## src/rtl/exec_stage_if.sv

```systemverilog
// exec_stage_if: issue-side handshake/operands plus register-file write port and status for exec_stage.
interface exec_stage_if #(parameter int D = 8, parameter int I = 4);
   logic         in_valid;
   logic         in_ready;
   logic [3:0]   op;
   logic [I-1:0] dst_id;
   logic [I-1:0] src1_id;
   logic [I-1:0] src2_id;
   logic [D-1:0] src1_val;
   logic [D-1:0] src2_val;
   logic         wr_en;
   logic [I-1:0] wr_id;
   logic [D-1:0] wr_data;
   logic         flag_z;
   logic         flag_c;
   logic         busy;
   modport master (output in_valid, op, dst_id, src1_id, src2_id, src1_val, src2_val,
                   input in_ready, wr_en, wr_id, wr_data, flag_z, flag_c, busy);
   modport slave  (input in_valid, op, dst_id, src1_id, src2_id, src1_val, src2_val,
                   output in_ready, wr_en, wr_id, wr_data, flag_z, flag_c, busy);
endinterface

```

## src/rtl/exec_stage.sv

```systemverilog
// exec_stage: ALU execute stage with write-port bypass and an iterative shift-add multiplier.
module exec_stage #(parameter int D = 8, parameter int I = 4) (
   input logic        clk,
   input logic        rst_n,
   exec_stage_if.slave bus
);
   localparam int CW = $clog2(D);
   localparam logic [0:0] IDLE = 1'b0, MUL = 1'b1;
   logic [0:0]    state;
   logic [CW-1:0] cnt;
   logic [D-1:0]  acc, acc_next, mcand, mplier, op1, op2;
   logic [I-1:0]  mdst;
   logic [D:0]    res;
   logic          accept, is_alu, is_mul, last;
   assign bus.in_ready = state == IDLE;
   assign bus.busy     = state == MUL;
   assign accept = bus.in_valid && bus.in_ready;
   assign is_alu = bus.op < 4'd7;
   assign is_mul = bus.op == 4'd7;
   assign last   = cnt == CW'(D - 1);
   // The register file commits wr_data on the same edge we sample, so forward it
   assign op1 = (bus.src1_id != '0 && bus.wr_en && bus.wr_id == bus.src1_id) ? bus.wr_data : bus.src1_val;
   assign op2 = (bus.src2_id != '0 && bus.wr_en && bus.wr_id == bus.src2_id) ? bus.wr_data : bus.src2_val;
   assign acc_next = acc + (mplier[cnt] ? mcand << cnt : '0);
   always_comb begin
      res = '0;
      case (bus.op)
         4'd0: res = {1'b0, op1} + {1'b0, op2};
         4'd1: res = {1'b0, op1} - {1'b0, op2};
         4'd2: res = {1'b0, op1 & op2};
         4'd3: res = {1'b0, op1 | op2};
         4'd4: res = {1'b0, op1 ^ op2};
         4'd5: res = {op1, 1'b0};
         4'd6: res = {op1[0], 1'b0, op1[D-1:1]};
         default: res = '0;
      endcase
   end
   always_ff @(posedge clk or negedge rst_n) begin
      if (!rst_n) begin
         state       <= IDLE;
         cnt         <= '0;
         acc         <= '0;
         mcand       <= '0;
         mplier      <= '0;
         mdst        <= '0;
         bus.wr_en   <= 1'b0;
         bus.wr_id   <= '0;
         bus.wr_data <= '0;
         bus.flag_z  <= 1'b0;
         bus.flag_c  <= 1'b0;
      end else if (state == MUL) begin
         acc       <= acc_next;
         cnt       <= cnt + 1'b1;
         bus.wr_en <= last && mdst != '0;
         if (last) begin
            state      <= IDLE;
            bus.flag_z <= acc_next == '0;
            bus.flag_c <= 1'b0;
            if (mdst != '0) begin
               bus.wr_id   <= mdst;
               bus.wr_data <= acc_next;
            end
         end
      end else begin
         bus.wr_en <= accept && is_alu && bus.dst_id != '0;
         if (accept && is_mul) begin
            state  <= MUL;
            mcand  <= op1;
            mplier <= op2;
            mdst   <= bus.dst_id;
            acc    <= '0;
            cnt    <= '0;
         end
         if (accept && is_alu) begin
            bus.flag_z <= res[D-1:0] == '0;
            bus.flag_c <= res[D];
            if (bus.dst_id != '0) begin
               bus.wr_id   <= bus.dst_id;
               bus.wr_data <= res[D-1:0];
            end
         end
      end
   end
endmodule

```

## src/flat_wrapper.sv

```systemverilog
// flat-port wrapper written by rule: the top's interface ports become plain ports
module exec_stage_flat 
#(parameter int D = 8, parameter int I = 4)
  (clk, rst_n, bus_in_valid, bus_op, bus_dst_id, bus_src1_id, bus_src2_id, bus_src1_val, bus_src2_val, bus_in_ready, bus_wr_en, bus_wr_id, bus_wr_data, bus_flag_z, bus_flag_c, bus_busy);
  exec_stage_if #(.D(D), .I(I)) bus_i ();
  input logic clk;
  input logic rst_n;
  input wire logic [$bits(bus_i.in_valid)-1:0] bus_in_valid;
  input wire logic [$bits(bus_i.op)-1:0] bus_op;
  input wire logic [$bits(bus_i.dst_id)-1:0] bus_dst_id;
  input wire logic [$bits(bus_i.src1_id)-1:0] bus_src1_id;
  input wire logic [$bits(bus_i.src2_id)-1:0] bus_src2_id;
  input wire logic [$bits(bus_i.src1_val)-1:0] bus_src1_val;
  input wire logic [$bits(bus_i.src2_val)-1:0] bus_src2_val;
  output wire logic [$bits(bus_i.in_ready)-1:0] bus_in_ready;
  output wire logic [$bits(bus_i.wr_en)-1:0] bus_wr_en;
  output wire logic [$bits(bus_i.wr_id)-1:0] bus_wr_id;
  output wire logic [$bits(bus_i.wr_data)-1:0] bus_wr_data;
  output wire logic [$bits(bus_i.flag_z)-1:0] bus_flag_z;
  output wire logic [$bits(bus_i.flag_c)-1:0] bus_flag_c;
  output wire logic [$bits(bus_i.busy)-1:0] bus_busy;
  assign bus_i.in_valid = bus_in_valid;
  assign bus_i.op = bus_op;
  assign bus_i.dst_id = bus_dst_id;
  assign bus_i.src1_id = bus_src1_id;
  assign bus_i.src2_id = bus_src2_id;
  assign bus_i.src1_val = bus_src1_val;
  assign bus_i.src2_val = bus_src2_val;
  assign bus_in_ready = bus_i.in_ready;
  assign bus_wr_en = bus_i.wr_en;
  assign bus_wr_id = bus_i.wr_id;
  assign bus_wr_data = bus_i.wr_data;
  assign bus_flag_z = bus_i.flag_z;
  assign bus_flag_c = bus_i.flag_c;
  assign bus_busy = bus_i.busy;
  exec_stage #(.D(D), .I(I)) u_core (.clk(clk), .rst_n(rst_n), .bus(bus_i));
endmodule
```

## config.mk

```make
export PLATFORM = ihp-sg13g2
export DESIGN_NAME = exec_stage_flat
export DESIGN_NICKNAME = d
export VERILOG_FILES = /design/src/rtl/exec_stage_if.sv /design/src/rtl/exec_stage.sv /design/src/flat_wrapper.sv
export SDC_FILE = /design/constraint.sdc
export NUM_CORES = 1
export LEC_CHECK = 0
export BUFFER_PORTS_ARGS = -buffer_cell sg13g2_buf_2
export CAP_MARGIN = 20
export CORE_MARGIN = 22
export CORE_UTILIZATION = 41
export CTS_CLUSTER_DIAMETER = 200
export DETAILED_ROUTE_END_ITERATION = 7
export PLACE_DENSITY_LB_ADDON = 0.25
export SLEW_MARGIN = 15
export SYNTH_ARGS = -nofsm -noshare
export SYNTH_HDL_FRONTEND = slang
export SYNTH_SLANG_ARGS = --single-unit
export TNS_END_PERCENT = 30
```

## constraint.sdc

```tcl
create_clock -name clk -period 2.9 [get_ports clk]
set_clock_uncertainty 0.1 [all_clocks]
set_input_delay 0.87 -clock clk [delete_from_list [all_inputs] [get_ports clk]]
set_output_delay 0.87 -clock clk [all_outputs]
set_load 0.03 [all_outputs]
```

Yosys cells after proc, flatten, opt, wreduce, memory -nomap -nowiden
Index checks and enable logic that the tools add are counted.
W data, S select, Z words.

storage, ports and cells
  register bits = 47
  word-level logic and storage cells = 86
  bits of input ports = 35
  output and inout port bits = 17

cells by class
  multiplexer cells = 30
  reductions and logical operators = 22
  bitwise gates (word level) = 4
  $add $sub $neg = 4
  equality and inequality tests = 12
  order comparisons = 2
  shift-type cells = 1

operator list
  kind                  count
  $mux W8               10
  $pmux W9 S7           1
  $mux W4               5
  $eq A4 B3 Y1 const B  4
  $logic_not A8 Y1      2
  $reduce_bool A4 Y1    4
  $mux W1               11
  $add A8 B8 Y9         1
  $logic_and A1 B1 Y1   9
  $sub A8 B8 Y9         1
  $add A8 B8 Y8         1
  $and A8 B8 Y8         1
  $eq A4 B2 Y1 const B  2
  $eq A4 B4 Y1          2
  $or A8 B8 Y8          1
  $shl A8 B3 Y8         1
  $xor A8 B8 Y8         1
  $mux W3               2
  $reduce_bool A2 Y1    3
  $eq A4 B1 Y1 const B  1
  $logic_not A4 Y1      1
  $lt A3 B4 Y1 const B  1
  $lt A4 B3 Y1 const B  1
  $ne A2 B2 Y1 const B  2
  6 further kinds       7

Logic depth before layout (Yosys ltp)
Gate-level depths: netlist of run 1.

  depth after elaboration = 9
  mapped depth = 14
  gate-level depth less buffers = 11

Least setup slack after synthesis of run 1
OpenSTA, ideal clock, no wires.

  path kind = input to register
  from = input bus_src2_id[3]
  to = register, netlist name u_core.bus.flag_z
  required time = 2.672 ns
  setup time = 0.128 ns
  setup slack = 0.061 ns
  stages on the path = 14
  arrival time = 2.611 ns
  cells stage by stage = xnor2_1 > and4_1 > buf_2 > nand2_1 > buf_2 > mux2_1 > buf_1 > xor2_1 > xnor2_1 > mux2_1 > and2_1 > nor4_1 > nand4_1 > o21ai_1

on the way
  cells in the longest elaborated chain, start to end = 9

RTL lines
  item                                   RTL line            source
  start: declaration                     flat_wrapper.sv:12  input wire logic [$bits(bus_i.src2_id)-1:0] bus_src2_id;
  $reduce_bool A4 Y1                     exec_stage.sv:23    assign op2 = (bus.src2_id != '0 && bus.wr_en && bus.wr_id == bus.src2_id) ? bus.wr_data : bus.src2_val;
  $logic_and A1 B1 Y1                    exec_stage.sv:23
  $logic_and A1 B1 Y1 (*)                exec_stage.sv:23
  $mux W8 (*)                            exec_stage.sv:23
  $sub A8 B8 Y9 (tied with other cells)  exec_stage.sv:29    4'd1: res = {1'b0, op1} - {1'b0, op2};
  $pmux W9 S7 (*)                        exec_stage.sv:27    case (bus.op)
  $logic_not A8 Y1 (*)                   exec_stage.sv:75    bus.flag_z <= res[D-1:0] == '0;
  $mux W1 (*)                            exec_stage.sv:74    if (accept && is_alu) begin
  $mux W1 (*)                            exec_stage.sv:51    end else if (state == MUL) begin

Every way passes the cells marked *; elsewhere a longest branch is shown, timed or not. The select of a mux whose other input is x is not followed.
A chain may end at the register's enable or synchronous reset.

Worst setup path after layout of run 1
  from = input bus_src1_id[2]
  to = register, netlist name u_core.bus.flag_c

on the way
  cells in the longest elaborated chain, start to end = 8

RTL lines
  item                                                   RTL line                            source
  start: declaration                                     flat_wrapper.sv:11                  input wire logic [$bits(bus_i.src1_id)-1:0] bus_src1_id;
  $reduce_bool A4 Y1                                     exec_stage.sv:22                    assign op1 = (bus.src1_id != '0 && bus.wr_en && bus.wr_id == bus.src1_id) ? bus.wr_data : bus.src1_val;
  $logic_and A1 B1 Y1                                    exec_stage.sv:22
  $logic_and A1 B1 Y1 (*)                                exec_stage.sv:22
  $mux W8 (*)                                            exec_stage.sv:22
  $sub A8 B8 Y9 / $add A8 B8 Y9 (equally long branches)  exec_stage.sv:29, exec_stage.sv:28
  $pmux W9 S7 (*)                                        exec_stage.sv:27
  $mux W1 (*)                                            exec_stage.sv:74
  $mux W1 (*)                                            exec_stage.sv:51

Marks and branches as above.

==> flow_summary.yaml, run 1 <==
sta:
  fin_ws_ns: 0.1288
  setup_viol: 0
  slew_violations: 0
  worst_slew_margin_rel_pct: 81.27
  drv_fanout: 0
  min_period_over_period_pct: 95.56
  timing.fmax_mhz: 360.9
  tightest_slew_ns: 0.4697
  hold_violations: 0
  min_period_ns: 2.771
floorplanning:
  start_util_pct: 41.80
  rows: 36
  die_w_um: 182.5
  fp.dieH_um: 182.5
  coreArea_um2: 18810
  num_io_pins: 52
  die_area_um2: 33300
  well_tap_count: 0
clock_tree:
  path_clk_slew_ns: 0.04
  cts_buffers: 9
  htree_levels: 3
  tritoncts: "built"
  cts_buffer_depth: 2
  clock-sinks: 47
  clock_latency_ns: 0.23
  cts_root_buffer: "buf_4"
  hold_buffers: 0
placed_design:
  numPortBuffers: 51
  hpwl_um: 15390
  placed_area_um2: 8760
  pre_cts_ws_ns: -0.1663
  gp_congestion: 0.5205
routing:
  finalWirelength_um: 18590
  ant_nets: 0
  first_iter_violations: 287
  wire_per_inst_um: 26.33
  vias: 4633
  drc: 0
  viasPerCell: 6.562
  wl_metal4_um: 665
  wl_metal3_um: 7948
  wl_metal2_um: 9940
  dr.pass1.iters: 4
yosys:
  post_synth_instance_area_um2: 7864
  synthesis.nets: 616
  ys_seq_area_share_pct: 29.28
  yosys.area.top_type: "dfrbpq_1"
  synth_cell_types: 32
  yosys_warnings: 1
  synth_top_area_share_pct: 29.28
  synthTopCellsByArea: "dfrbpq_1 (29%), mux2_1 (7.4%), o21ai_1 (6.9%)"
  syn_avg_cell_area_um2: 13.53
  ys_ff_latch: 47
  synthCells: 581
cells_and_area:
  layout.nets: 742
  area_delta_synth_final_pct: 14.51
  antenna_cells: 0
  final_area_um2: 9005
  utilization_pct: 47.87
  final_layout_size_suffix_gt1_share_pct: 11.90
pwr:
  total_power_mw: 3.087
  p_leak_nw: 647.1
  vdd_drop_max_mv: 8.962
  p_per_area_nw_per_um2: 342.9
critical_path:
  cp_data_arrival_time_ns: 2.77
  r2r_cells: 12
  path_max_fanout: 7
  r2r-end: "u_core.bus.flag_z$_DFFE_PN0P_"
  start_kind: "input port"
  r2r_setup_slack_ns: 0.37
  rr_startpoint: "u_core.cnt[0]$_DFFE_PN0P_"
  critPathKind: "in -> reg"
  required_ns: 2.90
  worstSetupEndpointType: "flip-flop"
global_route:
  grt_pass1_wl_um: 29500
  grt.total_usage_pct: 7.556
  antenna_found_initial: 0
  grt_start_max_net_pins: 9
  grt_pass1_vias: 4532
  grt-ovfl-total: 0
min_path:
  hold_path_depth: 2
  hold_start: "u_core.mplier[0]$_DFFE_PN0P_"
  hp-class: "reg -> reg"
  holdPathEnd: "u_core.mplier[0]$_DFFE_PN0P_"
run_status:
  status: "finished clean"
flow_run:
  maxCapViolCount: 0
synth_stat cells:
cell type / number
buf_1: 33
nand3b_1: 3
o21ai_1: 60
and3_1: 8
nand2b_1: 9
mux2_2: 1
buf_8: 1
xnor2_1: 30
nor2_2: 1
and4_1: 3
a21oi_2: 2
xor2_1: 7
a221oi_1: 17
mux2_1: 32
or3_1: 9
nand3_1: 26
mux4_1: 7
buf_2: 6
and2_1: 20
inv_1: 23
a21o_1: 14
nand4_1: 10
or2_1: 5
dfrbpq_1: 47
nor4_1: 12
nor2b_1: 9
nand2_1: 62
a22oi_1: 15
or4_1: 2
a21oi_1: 50
nor2_1: 39
nor3_1: 18
per-layer routing:
metal   vias up  global-route usage [%]  part of all wire, %
Metal5        -                       0                 0.19
Metal4        4                  0.1086                  3.6
Metal3      136                   11.16                   43
Metal2     2108                   20.02                   53
Metal1     2385                       -                    -
where the power goes:
group | total [mW] | switching [mW] | internal (mW)
clock network | 0.253 | 0.137 | 0.115
registers | 1.42 | 0.206 | 1.22
logic | 1.41 | 0.780 | 0.630
total | 3.09 | 1.12 | 1.96
area by class of cell:
class / count / area (µm²)
Sequential cell: 47 / 2302
Fill cell: 1171 / 9807
Timing Repair Buffer: 155 / 1288
Clock inverter: 1 / 5.443
Multi-Input combinational cell: 471 / 5153
Inverter: 23 / 125.2
Clock buffer: 9 / 130.6
registers in the layout, indices dropped and copies added, names as in the netlist:
| signal | cells |
|---|---|
| u_core.acc | 8 |
| u_core.bus.wr_data | 8 |
| u_core.mcand | 8 |
| u_core.mplier | 8 |
| u_core.bus.wr_id | 4 |
| u_core.mdst | 4 |
| u_core.cnt | 3 |
| u_core.bus.busy | 1 |
| u_core.bus.flag_c | 1 |
| u_core.bus.flag_z | 1 |
| u_core.bus.wr_en | 1 |
stage by stage:
step           TNS (ns)  hold slack (ns)  instances
6_report              0           0.1986        706
5_1_grt        -0.01595           0.2196        706
4_1_cts               0           0.2015        698
3_5_place_dp    -0.3460           0.1831        688
3_3_place_gp   -0.07267           0.1753        688
2_1_floorplan         0           0.1622        581
repair_timing:
item,CTS,global route
setup buffers,0,8
resized for setup,0,9
setup endpoints to repair,0,5
placed cells by master (no fill, tap or decap), types with 2 or more instances in the layout:
master / count
a21o_1: 14
a21oi_1: 48
a21oi_2: 4
a221oi_1: 17
a22oi_1: 15
and2_1: 20
and3_1: 8
and4_1: 3
buf_1: 90
buf_2: 60
buf_4: 12
buf_8: 2
dfrbpq_1: 47
inv_1: 24
mux2_1: 31
mux2_2: 2
mux4_1: 7
nand2_1: 61
nand2b_1: 9
nand3_1: 26
nand3b_1: 3
nand4_1: 10
nor2_1: 39
nor2b_1: 9
nor3_1: 17
nor4_1: 11
o21ai_1: 60
or2_1: 5
or3_1: 9
or4_1: 2
xnor2_1: 30
xor2_1: 7
worst max-delay path by stage:
stage / cells after the start / endpoint / start / slack (ns)
after detailed placement: 14 / u_core.bus.flag_z$_DFFE_PN0P_ / bus_src1_id[0] / -0.17
after global routing: 13 / u_core.bus.flag_z$_DFFE_PN0P_ / bus_src2_id[1] / -0.02
after global placement: 14 / u_core.bus.flag_z$_DFFE_PN0P_ / bus_src2_id[3] / -0.07
after floorplan: 14 / u_core.bus.flag_z$_DFFE_PN0P_ / bus_src2_id[3] / 0.06
final: 14 / u_core.bus.flag_c$_DFFE_PN0P_ / bus_src1_id[2] / 0.13
after CTS: 14 / u_core.bus.flag_z$_DFFE_PN0P_ / bus_src1_id[0] / 0.08
critical path, stage by stage:
cell	delay, ns
buf_2	0.06
xnor2_1	0.12
nand4_1	0.20
nor2_2	0.17
buf_8	0.12
buf_1	0.08
mux2_1	0.21
nor2_1	0.13
a221oi_1	0.06
a221oi_1	0.19
a221oi_1	0.19
or2_1	0.14
a221oi_1	0.13
a221oi_1	0.09
kinds of logic (layout without fill, tap and decap cells):
| kind of cell | Yosys count | after routing | synth area share [%] |
|---|---|---|---|
| multiplexers | 40 | 40 | 11.03 |
| XOR/XNOR | 37 | 37 | 6.830 |
| AO/OA/AOI/OAI | 158 | 158 | 20.53 |
| buffers and inverters | 63 | 188 | 5.630 |
| flip-flops | 47 | 47 | 29.28 |
| AND/OR/NAND/NOR | 236 | 236 | 26.70 |
Note: power is estimated with default switching activity, not from simulation.
==> inputs of run 2 (changes only) <==
--- a/config.mk
+++ b/config.mk
@@ -12,7 +12,6 @@
 export CTS_CLUSTER_DIAMETER = 200
 export DETAILED_ROUTE_END_ITERATION = 7
 export PLACE_DENSITY_LB_ADDON = 0.25
-export SLEW_MARGIN = 15
 export SYNTH_ARGS = -nofsm -noshare
 export SYNTH_HDL_FRONTEND = slang
 export SYNTH_SLANG_ARGS = --single-unit
==> constraint.sdc (replaced) <==
create_clock -name clk -period 3.6 [get_ports clk]
set_clock_uncertainty 0.1 [all_clocks]
set_input_delay 1.08 -clock clk [delete_from_list [all_inputs] [get_ports clk]]
set_output_delay 1.08 -clock clk [all_outputs]
set_load 0.03 [all_outputs]
==> run 2 against run 1 <==
Compared with the run above: clock-buffer cell count stayed put; register-to-register slack better by 0.43 ns; routed wire length is 3.1% lower; die area stayed put; sequential cell count stayed put; power is 21% lower; combinational power is 22% lower; via count is 4.9% lower; setup slack better by 0.27 ns; core utilization is 2.7 points lower; first-iteration DRC count is 4.5% higher; critical endpoint unchanged.
==> flow_summary.yaml, run 2 (synthesis results as in run 1) <==
placed_design:
  numPortBuffers: 51
  gp_congestion: 0.5215
  placed_area_um2: 8357
  hpwl_um: 15030
clock_tree:
  tritoncts: "built"
  clock_latency_ns: 0.23
  clock-sinks: 47
  path_clk_slew_ns: 0.05
  cts_buffer_depth: 2
  cts_setup_buffers: 0
  cts_resized: 0
  cts_root_buffer: "buf_4"
  cts_buffers: 9
  hold_buffers: 0
  htree_levels: 3
critical_path:
  worstSetupEndpointType: "flip-flop"
  cp_data_arrival_time_ns: 3.19
  critPathKind: "in -> reg"
  required_ns: 3.59
  start_kind: "input port"
  r2r_setup_slack_ns: 0.80
  path_max_fanout: 8
sta:
  timing.fmax_mhz: 312.6
  setup_viol: 0
  hold_violations: 0
  holdWs_ns: 0.1941
  drv_fanout: 0
  min_period_over_period_pct: 88.85
  slew_violations: 0
  tightest_slew_ns: 0.4688
  worst_slew_margin_rel_pct: 81.30
  finalSetupTns_ns: 0
  rsz0062_at_grt: "false"
  min_period_ns: 3.199
cells_and_area:
  final_layout_size_suffix_gt1_share_pct: 9.846
  final_area_um2: 8493
  fillCellCount: 1198
  final_cell_mix: "nand2_1 (62), o21ai_1 (60), buf_2 (51), a21oi_1 (50), buf_1 (48)"
  layout.nets: 686
  area_delta_synth_final_pct: 8.007
  layout_commonest_cell: "nand2_1"
  antenna_cells: 0
routing:
  wire_per_inst_um: 27.70
  vias: 4407
  finalWirelength_um: 18010
  drc: 0
  viasPerCell: 6.780
  dr.pass1.iters: 5
  ant_nets: 0
  first_iter_violations: 300
global_route:
  antenna_found_initial: 0
  grt_pass1_vias: 4307
  grt.total_usage_pct: 7.237
  grt_start_max_net_pins: 9
  grt_pass1_wl_um: 28120
  grt-ovfl-total: 0
floorplanning:
  fp.dieH_um: 182.5
  die_area_um2: 33300
  start_util_pct: 41.80
  well_tap_count: 0
  coreArea_um2: 18810
  die_w_um: 182.5
  rows: 36
  num_io_pins: 52
flow_run:
  maxCapViolCount: 0
pwr:
  p_per_area_nw_per_um2: 288.1
  vdd_drop_max_mv: 5.213
  p_leak_nw: 669.8
run_status:
  status: "finished clean"
min_path:
  hp-class: "reg -> reg"
run 2: report_power, final:
part	internal [mW]	switching, mW	total [mW]
sequential	0.981	0.157	1.14
clock	0.0928	0.111	0.204
combinational	0.478	0.627	1.10
total	1.55	0.895	2.45
run 2: stage by stage:
| step | instances | utilization (%) | power [mW] | setup WS, ns |
|---|---|---|---|---|
| floorplan | 581 | - | 1.937 | 0.5515 |
| global placement | 640 | 44.43 | 2.221 | 0.2644 |
| detailed placement | 640 | 44.43 | 2.254 | 0.2055 |
| CTS | 650 | 45.15 | 2.458 | 0.4492 |
| global route | 650 | 45.15 | 2.608 | 0.2622 |
| finish | 650 | 45.15 | 2.447 | 0.4013 |
run 2: layout make-up:
cell class	instances	area (µm²)	area share, %
clock inverter	1	5.443	0.06409
inverter	23	125.2	1.474
multi-input combinational	471	5118	60.26
timing repair buffer	99	811.0	9.549
clock buffer	9	130.6	1.538
sequential	47	2302	27.11
run 2: routing by layer:
layer / GRT usage (%) / wire length, µm / vias up
Metal1: - / - / 2267
Metal2: 18.58 / 9442 / 1999
Metal3: 11.02 / 7719 / 141
Metal4: 0.2715 / 846 / 0
Metal5: 0 / 0 / -
run 2: worst paths after layout:
kind                                                  to  depth (start not counted)                          from
max in group asynchronous      u_core.acc[5]$_DFFE_PN0P_                          4                         rst_n
min                         u_core.mplier[0]$_DFFE_PN0P_                          2  u_core.mplier[0]$_DFFE_PN0P_
max                        u_core.bus.flag_c$_DFFE_PN0P_                         12                bus_src2_id[3]
min reg2reg                 u_core.mplier[0]$_DFFE_PN0P_                          2  u_core.mplier[0]$_DFFE_PN0P_
max reg2reg                u_core.bus.flag_z$_DFFE_PN0P_                         12     u_core.cnt[0]$_DFFE_PN0P_
min in group asynchronous     u_core.bus.wr_en$_DFF_PN0_                          1                         rst_n
run 2: critical path, cell delays in order:
cell and delay (ns):
buf_2 0.07, xnor2_1 0.09, and4_1 0.30, nand2_1 0.28, mux2_1 0.24, xnor2_1 0.25, a221oi_1 0.18, a221oi_1 0.10
a221oi_1 0.26, or2_1 0.14, a221oi_1 0.07, a221oi_1 0.14
==> inputs of run 3 (changes only) <==
--- a/config.mk
+++ b/config.mk
@@ -11,6 +11,7 @@
 export CORE_UTILIZATION = 41
 export CTS_CLUSTER_DIAMETER = 200
 export DETAILED_ROUTE_END_ITERATION = 7
+export MAX_ROUTING_LAYER = Metal4
 export PLACE_DENSITY_LB_ADDON = 0.25
 export SYNTH_ARGS = -nofsm -noshare
 export SYNTH_HDL_FRONTEND = slang
==> constraint.sdc (replaced) <==
create_clock -name clk -period 4.15 [get_ports clk]
set_clock_uncertainty 0.1 [all_clocks]
set_input_delay 1.245 -clock clk [delete_from_list [all_inputs] [get_ports clk]]
set_output_delay 1.245 -clock clk [all_outputs]
set_load 0.03 [all_outputs]
==> run 3 against run 2 <==
Compared with the run above: routed wire length is 1.4% higher; setup slack better by 0.23 ns; global-route usage is 3.0 points higher; via count is 3.8% higher; non-clock buffer count is 4 lower; sequential power is 13% lower; die area stayed put; critical path depth is 1 higher; final cell count is 0.62% lower; critical path type unchanged; critical endpoint is now u_core.bus.flag_z$_DFFE_PN0P_.
==> flow_summary.yaml, run 3 (synthesis results as in run 1) <==
run_status:
  status: "finished clean"
placed_design:
  placed_area_um2: 8328
  numPortBuffers: 51
  gp_congestion: 0.6496
  hpwl_um: 15200
  pre_cts_ws_ns: 0.4415
clock_tree:
  clock_latency_ns: 0.23
  cts_setup_buffers: 0
  cts_root_buffer: "buf_4"
  hold_buffers: 0
  tritoncts: "built"
  cts_buffer_depth: 2
  path_clk_slew_ns: 0.04
  cts_resized: 0
  clock-sinks: 47
  htree_levels: 3
  cts_buffers: 9
sta:
  drv_fanout: 0
  setup_viol: 0
  worst_slew_margin_rel_pct: 81.14
  rsz0062_at_grt: "false"
  tightest_slew_ns: 0.4730
  hold_violations: 0
  fin_ws_ns: 0.6321
  min_period_over_period_pct: 84.77
  timing.fmax_mhz: 284.3
  finalSetupTns_ns: 0
  slew_violations: 0
  min_period_ns: 3.518
critical_path:
  path_max_fanout: 8
  crit_start: "bus_src1_id[2]"
  crit_buf_inv: 2
  r2r-end: "u_core.bus.flag_z$_DFFE_PN0P_"
  start_kind: "input port"
  worstSetupEndpointType: "flip-flop"
  critPathKind: "in -> reg"
  r2r_setup_slack_ns: 1.29
  slowest_stage: "mux2_1"
  crit_chain: "buf_2 -> xnor2_1 -> nand4_1 -> nor2_2 -> buf_1 -> mux2_1 -> xor2_1 -> xnor2_1 -> mux2_1 -> and2_1 -> nor4_1 -> nand4_1 -> o21ai_1"
  cp_data_arrival_time_ns: 3.51
  crit_cells: 13
  required_ns: 4.14
  r2r_cells: 12
  critPathCapture: "u_core.bus.flag_z$_DFFE_PN0P_"
  rr_startpoint: "u_core.cnt[0]$_DFFE_PN0P_"
  cpPeakStageDelay_ns: 0.27
  path_delay_family: "simple AND/OR/NAND/NOR gates"
global_route:
  grt-ovfl-total: 0
  antenna_found_initial: 0
  grt_start_max_net_pins: 9
  grt.total_usage_pct: 10.25
  grt_pass1_wl_um: 28760
  grt_pass1_vias: 4401
cells_and_area:
  final_cell_mix: "nand2_1 (62), o21ai_1 (60), buf_2 (51), a21oi_1 (50), dfrbpq_1 (47)"
  final_area_um2: 8464
  final_layout_size_suffix_gt1_share_pct: 9.907
  antenna_cells: 0
  area_delta_synth_final_pct: 7.637
  layout.nets: 682
  layout_commonest_cell: "nand2_1"
routing:
  top_layer: "Metal4"
  drc: 0
  first_iter_violations: 323
  wl_metal4_um: 968
  wl_metal2_um: 9440
  finalWirelength_um: 18260
  vias: 4574
  dr.pass1.iters: 5
  wire_per_inst_um: 28.27
  ant_nets: 0
  wl_metal3_um: 7853
  viasPerCell: 7.080
pwr:
  vdd_drop_max_mv: 5.900
  p_leak_nw: 676.9
  p_per_area_nw_per_um2: 251.1
floorplanning:
  coreArea_um2: 18810
  start_util_pct: 41.80
  die_w_um: 182.5
  fp.dieH_um: 182.5
  well_tap_count: 0
  die_area_um2: 33300
  num_io_pins: 52
  rows: 36
min_path:
  hp-class: "reg -> reg"
flow_run:
  maxCapViolCount: 0
## run 3: worst min-delay path, cell delays in order (launching register included)
cell      delay (ns)
dfrbpq_1        0.19
nand2_1         0.04
o21ai_1         0.04
## run 3: per-stage QoR
stage	util [%]	total power [mW]	hold slack (ns)	instances
4_1_cts	44.99	2.129	0.1933	646
3_5_place_dp	44.27	1.953	0.1812	636
5_1_grt	44.99	2.267	0.2178	646
3_3_place_gp	44.27	1.923	0.1781	636
2_1_floorplan	-	1.680	0.1622	581
6_report	44.99	2.125	0.1915	646
## run 3: layout make-up
class,instances,area (µm²)
clock buffers,9,130.6
clock inverters,1,5.443
fillers,1187,10350
inverters,23,125.2
multi-input cells,471,5118
flip-flops and latches,47,2302
repair buffers,95,782.0
## run 3: worst min path at each step
stage	start	slack, ns	depth (start not counted)	end
2_1_floorplan	u_core.mplier[1]$_DFFE_PN0P_	0.16	2	u_core.mplier[1]$_DFFE_PN0P_
3_3_place_gp	u_core.mplier[0]$_DFFE_PN0P_	0.18	2	u_core.mplier[0]$_DFFE_PN0P_
3_5_place_dp	u_core.mplier[6]$_DFFE_PN0P_	0.18	2	u_core.mplier[6]$_DFFE_PN0P_
4_1_cts	u_core.mplier[6]$_DFFE_PN0P_	0.19	2	u_core.mplier[6]$_DFFE_PN0P_
5_1_grt	u_core.mplier[1]$_DFFE_PN0P_	0.22	2	u_core.mplier[1]$_DFFE_PN0P_
6_report	u_core.mplier[6]$_DFFE_PN0P_	0.19	2	u_core.mplier[6]$_DFFE_PN0P_
## run 3: where the power goes
group / switching [mW] / internal, mW / total [mW]
combinational: 0.548 / 0.414 / 0.962
clock: 0.0950 / 0.0805 / 0.176
sequential: 0.136 / 0.851 / 0.987
total: 0.779 / 1.35 / 2.13
## run 3: per-layer routing
| metal | vias to the layer above | global-route usage [%] |
|---|---|---|
| Metal1 | 2254 | - |
| Metal2 | 2163 | 19.41 |
| Metal3 | 157 | 11.09 |
| Metal4 | 0 | 0 |
| Metal5 | - | - |
